### config.mk
export PLATFORM = asap7
export DESIGN_NAME = cpu_step_ctrl
export DESIGN_NICKNAME = d
export VERILOG_FILES = /design/src/rtl/cpu_step_pkg.sv /design/src/rtl/cpu_step_ctrl_btn_debounce.sv /design/src/rtl/cpu_step_ctrl.sv
export SDC_FILE = /design/constraint.sdc
export NUM_CORES = 1
export LEC_CHECK = 0
export BUFFER_PORTS_ARGS = -buffer_cell BUFx2_ASAP7_75t_R
export CAP_MARGIN = 10
export CELL_PAD_IN_SITES_DETAIL_PLACEMENT = 0
export CELL_PAD_IN_SITES_GLOBAL_PLACEMENT = 2
export CORE_UTILIZATION = 40
export CORNER = TC
export CTS_BUF_LIST = BUFx4_ASAP7_75t_R BUFx8_ASAP7_75t_R BUFx16f_ASAP7_75t_R
export CTS_CLUSTER_SIZE = 12
export DETAILED_ROUTE_END_ITERATION = 7
export PLACE_DENSITY = 0.9
export SETUP_SLACK_MARGIN = 50.0
export SLEW_MARGIN = 10
export SYNTH_ARGS = -nofsm -noshare
export SYNTH_HDL_FRONTEND = slang
export SYNTH_HIERARCHICAL = 1
export SYNTH_MINIMUM_KEEP_SIZE = 0
export SYNTH_SLANG_ARGS = --single-unit
### constraint.sdc
# times in ps, capacitances in fF
create_clock -name i_clk -period 595 [get_ports i_clk]
set_input_delay 59.5 -clock i_clk [delete_from_list [all_inputs] [get_ports i_clk]]
set_output_delay 59.5 -clock i_clk [all_outputs]
set_load 2 [all_outputs]
### src/rtl/cpu_step_pkg.sv
// Purpose: shared types and defaults for the single-step / run controller.
// Latency: n/a (declarations only).
// Backpressure: n/a.
package cpu_step_pkg;

  // Controller state encodings, visible on the o_state port.
  typedef enum logic [1:0] {
    ST_PAUSED = 2'd0,
    ST_RUN    = 2'd1,
    ST_STEP   = 2'd2,
    ST_BREAK  = 2'd3
  } state_t;

  // Clock-enable divide ratio (legal 1..255).
  localparam int DIV_DEFAULT      = 3;
  // Consecutive stable samples needed to accept a button level (legal 1..65535).
  localparam int DEBOUNCE_DEFAULT = 65535;

endpackage

### src/rtl/cpu_step_ctrl_btn_debounce.sv
// Purpose: synchronize and debounce an active-low pushbutton; emit a one-cycle press pulse.
// Latency: press pulse appears 2 sync cycles + DEBOUNCE samples after btn_n goes low.
// Backpressure: none; the button is sampled every cycle.
//
// Ports:
//   i_clk     system clock
//   i_reset_n asynchronous active-low reset
//   i_btn_n   raw active-low button, asynchronous to i_clk
//   o_press   one-cycle pulse on a debounced 1->0 transition (release gives nothing)
module btn_debounce
  import cpu_step_pkg::*;
#(
  parameter int DEBOUNCE = DEBOUNCE_DEFAULT
) (
  input  logic i_clk,
  input  logic i_reset_n,
  input  logic i_btn_n,
  output logic o_press
);

  localparam logic [15:0] CNT_LAST = 16'(DEBOUNCE - 1);

  logic        r_sync1;
  logic        r_sync2;
  logic        r_level;
  logic [15:0] r_cnt;
  logic        r_press;

  always_ff @(posedge i_clk or negedge i_reset_n) begin
    if (!i_reset_n) begin
      r_sync1 <= 1'b1;
      r_sync2 <= 1'b1;
      r_level <= 1'b1;
      r_cnt   <= '0;
      r_press <= 1'b0;
    end else begin
      r_sync1 <= i_btn_n;
      r_sync2 <= r_sync1;
      r_press <= 1'b0;
      // r_cnt counts consecutive samples that differ from the accepted level;
      // a sample matching the accepted level restarts the count.
      if (r_sync2 == r_level) begin
        r_cnt <= '0;
      end else if (r_cnt == CNT_LAST) begin
        r_cnt   <= '0;
        r_level <= r_sync2;
        // Only the falling (press) edge produces an event.
        r_press <= ~r_sync2;
      end else begin
        r_cnt <= r_cnt + 16'd1;
      end
    end
  end

  assign o_press = r_press;

endmodule

### src/rtl/cpu_step_ctrl.sv
// Purpose: run / single-step / breakpoint controller generating a CPU clock enable.
// Latency: o_cpu_ce is registered, one cycle after the divider tick.
// Backpressure: none; all inputs are sampled every cycle.
//
// Ports:
//   i_clk, i_reset_n       clock, asynchronous active-low reset
//   i_btn_n                raw active-low pushbutton
//   i_mode_run             1: press starts free-run, 0: press executes one step
//   i_instr_retired        core retire strobe, meaningful only while o_cpu_ce=1
//   i_halted               core HALT status
//   i_pc, i_bp_addr        program counter and breakpoint address
//   i_bp_valid             breakpoint enable
//   o_cpu_ce               core clock enable
//   o_state                controller state (PAUSED/RUN/STEP/BREAK)
//   o_step_count           retired instruction count, wraps at 16 bits
//
// Build option: define CPU_STEP_BREAKPOINT_EN to include the breakpoint
// comparator and armed flag; otherwise BREAK is unreachable and the pc/bp
// inputs are ignored.
module cpu_step_ctrl
  import cpu_step_pkg::*;
#(
  parameter int DIV      = DIV_DEFAULT,
  parameter int DEBOUNCE = DEBOUNCE_DEFAULT
) (
  input  logic        i_clk,
  input  logic        i_reset_n,
  input  logic        i_btn_n,
  input  logic        i_mode_run,
  input  logic        i_instr_retired,
  input  logic        i_halted,
  input  logic [15:0] i_pc,
  input  logic [15:0] i_bp_addr,
  input  logic        i_bp_valid,
  output logic        o_cpu_ce,
  output logic [1:0]  o_state,
  output logic [15:0] o_step_count
);

  localparam logic [7:0] DIV_LAST = 8'(DIV - 1);

  logic [7:0]  r_div;
  logic        w_tick;
  logic        w_press;
  logic        w_bp_hit;
  state_t      r_state;
  logic        r_cpu_ce;
  logic [15:0] r_step_count;

  btn_debounce #(
    .DEBOUNCE (DEBOUNCE)
  ) u_btn (
    .i_clk     (i_clk),
    .i_reset_n (i_reset_n),
    .i_btn_n   (i_btn_n),
    .o_press   (w_press)
  );

  // Free-running divider; with DIV=1 it stays at 0 and ticks every cycle.
  assign w_tick = (r_div == DIV_LAST);

  always_ff @(posedge i_clk or negedge i_reset_n) begin
    if (!i_reset_n) begin
      r_div <= '0;
    end else if (w_tick) begin
      r_div <= '0;
    end else begin
      r_div <= r_div + 8'd1;
    end
  end

`ifdef CPU_STEP_BREAKPOINT_EN
  // armed stays low until the first enable of a RUN episode has been issued,
  // so resuming at the breakpoint address executes that instruction.
  logic r_armed;

  assign w_bp_hit = (r_state == ST_RUN) && r_armed && i_bp_valid && w_tick &&
                    (i_pc == i_bp_addr);
`else
  logic w_unused_bp;

  assign w_bp_hit    = 1'b0;
  assign w_unused_bp = ^{i_pc, i_bp_addr, i_bp_valid};
`endif

  always_ff @(posedge i_clk or negedge i_reset_n) begin
    if (!i_reset_n) begin
      r_state  <= ST_PAUSED;
      r_cpu_ce <= 1'b0;
`ifdef CPU_STEP_BREAKPOINT_EN
      r_armed  <= 1'b0;
`endif
    end else begin
      // A breakpoint hit swallows the enable for the tick that detected it.
      r_cpu_ce <= w_tick && ((r_state == ST_RUN) || (r_state == ST_STEP)) && !w_bp_hit;
      case (r_state)
        ST_PAUSED: begin
          if (w_press) begin
            if (i_mode_run) begin
              r_state <= ST_RUN;
`ifdef CPU_STEP_BREAKPOINT_EN
              r_armed <= 1'b0;
`endif
            end else begin
              r_state <= ST_STEP;
            end
          end
        end
        ST_RUN: begin
`ifdef CPU_STEP_BREAKPOINT_EN
          if (r_cpu_ce) begin
            r_armed <= 1'b1;
          end
`endif
          // Priority: breakpoint hit, then halt, then press.
          if (w_bp_hit) begin
            r_state <= ST_BREAK;
          end else if (i_halted || w_press) begin
            r_state <= ST_PAUSED;
          end
        end
        ST_STEP: begin
          // Presses are ignored while a step is in flight.
          if ((i_instr_retired && r_cpu_ce) || i_halted) begin
            r_state <= ST_PAUSED;
          end
        end
        ST_BREAK: begin
          if (w_press) begin
            r_state <= ST_PAUSED;
          end
        end
        default: begin
          r_state <= ST_PAUSED;
        end
      endcase
    end
  end

  always_ff @(posedge i_clk or negedge i_reset_n) begin
    if (!i_reset_n) begin
      r_step_count <= '0;
    end else if (i_instr_retired && r_cpu_ce) begin
      r_step_count <= r_step_count + 16'd1;
    end
  end

  assign o_cpu_ce     = r_cpu_ce;
  assign o_state      = r_state;
  assign o_step_count = r_step_count;

endmodule

==> results of run 1 <==
layer usage:
metal  part of all wire, %  routed length, um  vias up  global-route usage, %
M3                      53                259       87                  10.92
M5                     2.9                 14        0                  1.911
M1                       -                  -      745                      -
M6                       0                  0        0                      0
M4                     6.2                 30       19                  1.774
M2                      37                182     1106                  10.63
M7                       0                  0        -                      0
how the worst max path moves through the flow:
stage                                  to  slack, ps
after global placement    u_btn/r_cnt[13]        288
after floorplan           u_btn/r_cnt[10]        317
after global routing       u_btn/r_cnt[7]        278
after detailed placement   u_btn/r_cnt[7]        288
after CTS                  u_btn/r_cnt[7]        285
final                     u_btn/r_cnt[13]        286
state kept, by name, indices dropped and copies added (netlist names), 2 cells and up:
register,flops
o_step_count,16
r_div,8
u_btn/r_cnt,16
o_state,2
placed cells by master (no fill, tap or decap), types with 6 or more instances in the layout:
| cell | instances |
|---|---|
| OR3x1 | 14 |
| XOR2x2 | 10 |
| DFFASRHQNx1 | 47 |
| BUFx2 | 25 |
| NAND2x1 | 6 |
| INVx1 | 26 |
| OR4x1 | 11 |
| TIEHIx1 | 47 |
| OAI21x1 | 11 |
| NOR2x1 | 6 |
| AND2x2 | 6 |
| XNOR2x2 | 11 |
logic make-up after synthesis:
kind of cell    Yosys count
buf+inv                  30
compound gates           20
flops                    47
simple gates             72
xor+xnor                 25
other cells               2
timing repair:
item | 4_1_cts | 5_1_grt
hold buffers | 1 | 0
endpoints found under the hold margin | 1 | 0
setup buffers | 0 | 0
layout make-up:
class                           count  area (um2)
Clock inverter                      1     0.08748
Fill cell                         430       41.57
Multi-Input combinational cell    117       13.56
Sequential cell                    47       17.82
Tie cell                           47       2.056
Inverter                           26       1.137
Tap cell                           66       1.925
Timing Repair Buffer               25       1.823
Clock buffer                        7      0.8602
power by group through the flow:
stage	registers (uW)	logic, uW	clock network, uW
5_1_grt	65.6	13.8	61.1
3_3_place_gp	67.4	12.8	0
2_1_floorplan	67.0	8.68	0
3_5_place_dp	67.4	12.9	0
4_1_cts	65.4	13.0	58.5
6_report	65.4	12.9	57.3
per-stage QoR:
step | instance area (um2) | power (uW) | hold slack (ps)
2_1_floorplan | 35.08 | 75.66 | 32.83
3_3_place_gp | 38.24 | 80.19 | 46.83
3_5_place_dp | 38.24 | 80.30 | 47.45
4_1_cts | 39.26 | 137.0 | 14.39
5_1_grt | 39.26 | 140.6 | 12.43
6_report | 39.26 | 135.6 | 14.68
==> results.toml, run 1 <==
[die]
die_y_um = 11.10
io-pin-count = 58
row_count = 33
coreArea_um2 = 80.83
die_width_um = 11.10
initial_core_util_pct = 40.96
die-area_um2 = 123.2

[run]
maxCapViolCount = 0

[clock_network]
cts_root_buffer = "BUFx4"
cts_buffer_depth = 2
cts_tree = "built"
htree_levels = 2
clk_pin_slew_ps = 27
cts_buffers = 5
clock_sinks = 47
ctsResizeCount = 0
clk_latency_ps = 58

[critical_path]
crit_top_cell = "OR4x1"
cpPeakStageDelay_ps = 77
reg2reg_from = "u_btn/r_cnt[8]"
crit_family = "simple AND/OR/NAND/NOR gates"
critPathKind = "register to register"
critical_path_required_ps = 650
cp-end-kind = "register"
path_depth = 4
path_max_fanout = 16
r2r_setup_slack_ps = 286
path_buf_inv = 0
crit_chain = "OR4x1 -> OR4x1 -> OA21x2 -> OA211x2"
reg2regPathDepth = 4
crit_path_start = "u_btn/r_cnt[8]"
start_kind = "register"
cp.arrival_ps = 364
worst_path_max_delay_cell = "DFFASRHQNx1"
r2r-end = "u_btn/r_cnt[13]"

[global_routing]
grt_max_degree = 48
overflow = 0
grt_pass1_wl_um = 836
grt_usage_pct = 5.173
grt_pass1_vias = 1877

[power]
switching_share_pct = 29.83
powerDensity_mw_per_mm2 = 3454
combPwrFrac_pct = 9.5
p_leak_uw = 0.02539
p_int_uw = 95.14
p_clk_share_pct = 42.2
p_seq_share_pct = 48.2
irDropWorstVdd_mv = 1.007
power_switching_uw = 40.46

[yosys]
synth.cells.most_frequent = "DFFASRHQNx1 (47), INVx1 (26), OR3x1 (14)"
yosysTopAreaCellShare_pct = 53.81
yosysTopAreaCell = "DFFASRHQNx1"
synthArstFlopShare_pct = 100.0
synthCells = 196
netlist_area_um2 = 33.11
yosysUniqueCellTypes = 30
synth_comb_area_leader = "simple AND/OR/NAND/NOR gates"
synth_fa_ha_area_share_pct = 0
syn_avg_cell_area_um2 = 0.1689
yosys.cell_count.top_type = "DFFASRHQNx1"
yosys.area_share.simple_pct = 21.66
synth-compound-area-share_pct = 7.001
synth_xor_area_share_pct = 12.29
synth-seq-cells = 47
synth_flop_cell = "DFFASRHQNx1"
yosysWarningCount = 33
yosysSeqAreaShare_pct = 53.81
synth.area.top_cells = "DFFASRHQNx1 (54%), XNOR2x2 (5.3%), XOR2x2 (4.8%)"

[route]
drtAntennaViolNets = 0
drc = 0
viasPerCell = 5.824
drt_iter0_markers = 37
route.vias.total = 1957
wire_per_inst_um = 1.449
drt_pass1_iterations = 2
drt-total-wl_um = 487

[outcome]
status = "finished clean"

[sta]
max_freq_mhz = 3239
final_max_slew_viol_count = 0
fin_worst_skew_ps = 4.267
rsz0062_at_grt = "no"
maxSlewHeadroom_pct = 32.83
finalSetupViolCount = 0
worst_pin_slew_ps = 214.9
finalCritPeriodShare_pct = 51.88
finalSetupTns_ps = 0
fin_ws_ps = 286.3
hold_violations = 0
period_needed_ps = 308.7

[cells_and_area]
nNetsFinal = 308
syn2layout_area_growth_pct = 18.58
drive_gt1_share_pct = 30.00
final_cells = 336
fin_util_pct = 48.58
diodes = 0

[placed_design]
dp_hpwl_um = 353.3
gp_congestion = 0.5062
io_buffers = 24
place_inst = 327
dp_worst_setup_slack_ps = 288.0

[worst_hold_path]
holdCritPathClass = "primary input to register"
hold_path_startpoint = "i_btn_n"
hold_end = "u_btn/r_sync1"
min_path_cells = 2
Power figures use the tool's default switching activity.
==> run 2: changes to the inputs <==
--- a/config.mk
+++ b/config.mk
@@ -5,16 +5,17 @@
 export SDC_FILE = /design/constraint.sdc
 export NUM_CORES = 1
 export LEC_CHECK = 0
+export ABC_AREA = 1
 export BUFFER_PORTS_ARGS = -buffer_cell BUFx2_ASAP7_75t_R
 export CAP_MARGIN = 10
 export CELL_PAD_IN_SITES_DETAIL_PLACEMENT = 0
 export CELL_PAD_IN_SITES_GLOBAL_PLACEMENT = 2
-export CORE_UTILIZATION = 40
+export CORE_UTILIZATION = 34
 export CORNER = TC
 export CTS_BUF_LIST = BUFx4_ASAP7_75t_R BUFx8_ASAP7_75t_R BUFx16f_ASAP7_75t_R
 export CTS_CLUSTER_SIZE = 12
 export DETAILED_ROUTE_END_ITERATION = 7
-export PLACE_DENSITY = 0.9
+export PLACE_DENSITY = 0.82
 export SETUP_SLACK_MARGIN = 50.0
 export SLEW_MARGIN = 10
 export SYNTH_ARGS = -nofsm -noshare
==> constraint.sdc (replaced) <==
# times in ps, capacitances in fF
create_clock -name i_clk -period 280 [get_ports i_clk]
set_input_delay 28 -clock i_clk [delete_from_list [all_inputs] [get_ports i_clk]]
set_output_delay 28 -clock i_clk [all_outputs]
set_load 2 [all_outputs]
==> results.toml, run 2 <==
[outcome]
status = "finished clean"

[yosys]
netlist_area_um2 = 40.80
synth.cells.most_frequent = "INVx1 (48), DFFASRHQNx1 (47), NOR2x1 (42)"
yosysSeqAreaShare_pct = 43.67
yosysWarningCount = 33
synthArstFlopShare_pct = 100.0
synth_flop_cell = "DFFASRHQNx1"
syn_avg_cell_area_um2 = 0.1473
yosysTopAreaCell = "DFFASRHQNx1"
synthCells = 277
yosysTopAreaCellShare_pct = 43.67
synth-seq-cells = 47
yosys.cell_count.top_type = "INVx1"
synth.area.top_cells = "DFFASRHQNx1 (44%), NOR2x1 (9.0%), XOR2x2 (7.5%)"
yosysUniqueCellTypes = 28

[sta]
max_freq_mhz = 4388
finalSetupViolCount = 0
period_needed_ps = 227.9
maxSlewHeadroom_pct = 77.80
worst_pin_slew_ps = 71.04
hold_violations = 0
finalCritPeriodShare_pct = 81.39
fin_ws_ps = 52.11
finalSetupTns_ps = 0
fin_worst_skew_ps = 3.298
final_max_slew_viol_count = 0
rsz0062_at_grt = "yes"

[die]
die_y_um = 12.95
initial_core_util_pct = 34.63
die-area_um2 = 167.8
io-pin-count = 58
row_count = 40
die_width_um = 12.95
coreArea_um2 = 117.8

[global_routing]
grt_pass1_vias = 2255
grt_pass1_wl_mm = 1.018
overflow = 0
grt_max_degree = 17
grt_usage_pct = 4.621

[critical_path]
cp.arrival_ps = 269
reg2regPathDepth = 5
worst_path_max_delay_cell = "DFFASRHQNx1"
path_max_fanout = 5
start_kind = "register"
cpPeakStageDelay_ps = 81
critPathKind = "register to register"
cp-end-kind = "register"
crit_top_cell = "NOR2x2"
critical_path_required_ps = 321
crit_chain = "NOR2x2 -> NAND2x2 -> BUFx3 -> XNOR2x2 -> NOR2x2"

[cells_and_area]
nNetsFinal = 428
fin_util_pct = 43.12
diodes = 0
mostFrequentLayoutCell = "INVx1"
syn2layout_area_growth_pct = 24.52
drive_gt1_share_pct = 34.19
mostFrequentLayoutCells = "INVx1 (48), DFFASRHQNx1 (47), TIEHIx1 (47)"

[clock_network]
cts_tree = "built"
cts_buffers = 5
clk_pin_slew_ps = 26
clock_sinks = 47
clk_latency_ps = 57
htree_levels = 2
cts_buffer_depth = 2
cts_root_buffer = "BUFx4"

[route]
top_layer = "M5"
drtAntennaViolNets = 0
drc = 0
viasPerCell = 5.281
wire_per_inst_um = 1.284
m4WireLength_um = 34
wirelength_m2_um = 261
drt_iter0_markers = 44
dr_wl_m3_um = 292
drt_pass1_iterations = 2
route.vias.total = 2477
drt-total-wl_um = 602

[power]
irDropWorstVdd_mv = 2.573
powerDensity_mw_per_mm2 = 5020
p_leak_uw = 0.03915
total_power_uw = 255.0

[placed_design]
dp_worst_setup_slack_ps = 37.18
dp_hpwl_um = 457.1
gp_congestion = 0.5227
io_buffers = 24

[worst_hold_path]
min_path_cells = 3
holdCritPathClass = "primary input to register"

[run]
maxCapViolCount = 0
run 2: final cells by class:
class | instances | area (um2)
tap | 80 | 2.333
clock buffer | 6 | 0.6853
sequential | 47 | 17.82
tie | 47 | 2.056
inverter | 57 | 2.668
timing repair buffer | 62 | 5.132
multi-input combinational | 169 | 20.05
clock inverter | 1 | 0.05832
fill | 624 | 67.01
run 2: cells by family after synthesis:
group                  synth area share (%)
AO/OA/AOI/OAI                         9.114
XOR/XNOR                              9.507
buffers and inverters                 7.541
flip-flops                            43.67
other                                0.2144
AND/OR/NAND/NOR                       29.95
run 2: final timing paths:
path | endpoint | start | slack, ps
max in group asynchronous | u_btn/r_cnt[2] | i_reset_n | 201
hold / removal | o_state[0] | i_halted | 1
setup / recovery | u_btn/r_cnt[4] | u_btn/r_cnt[1] | 52
min in group asynchronous | u_btn/r_level | i_reset_n | 14
setup reg to reg | u_btn/r_cnt[4] | u_btn/r_cnt[1] | 52
hold reg to reg | u_btn/r_sync2 | u_btn/r_sync1 | 48
run 2: metal layers:
layer | vias to the layer above | GRT usage [%]
M1 | 1005 | -
M2 | 1392 | 10.79
M3 | 65 | 9.059
M4 | 15 | 1.508
M5 | 0 | 1.310
M6 | 0 | 0
M7 | - | 0
run 2: stage by stage:
stage	std cells	hold slack [ps]	area (um2)
after floorplan	322	1.332	42.82
after global placement	430	33.52	47.02
after detailed placement	430	33.48	47.02
after CTS	452	0.2965	49.15
after global routing	469	1.247	50.80
final	469	1.309	50.80
run 2: critical path, delay by kind of cell (launching register included):
kind	cells	cell delay, ps
xor+xnor	1	37
flops	1	81
buf+inv	1	24
simple gates	3	69
run 2: timing repair:
action	in CTS	in global routing
pin swaps	2	6
gates resized for setup	5	3
setup buffers	8	15
setup endpoints to repair	16	16
hold buffers	7	1
endpoints found under the hold margin	19	1
cloned	0	1
run 2: where the power goes:
part / switching [uW] / internal (uW) / leakage, uW
registers: 1.95 / 122 / 0.00724
clock network: 61.9 / 45.4 / 0.000887
logic: 15.5 / 8.12 / 0.0310
total: 79.4 / 176 / 0.0391
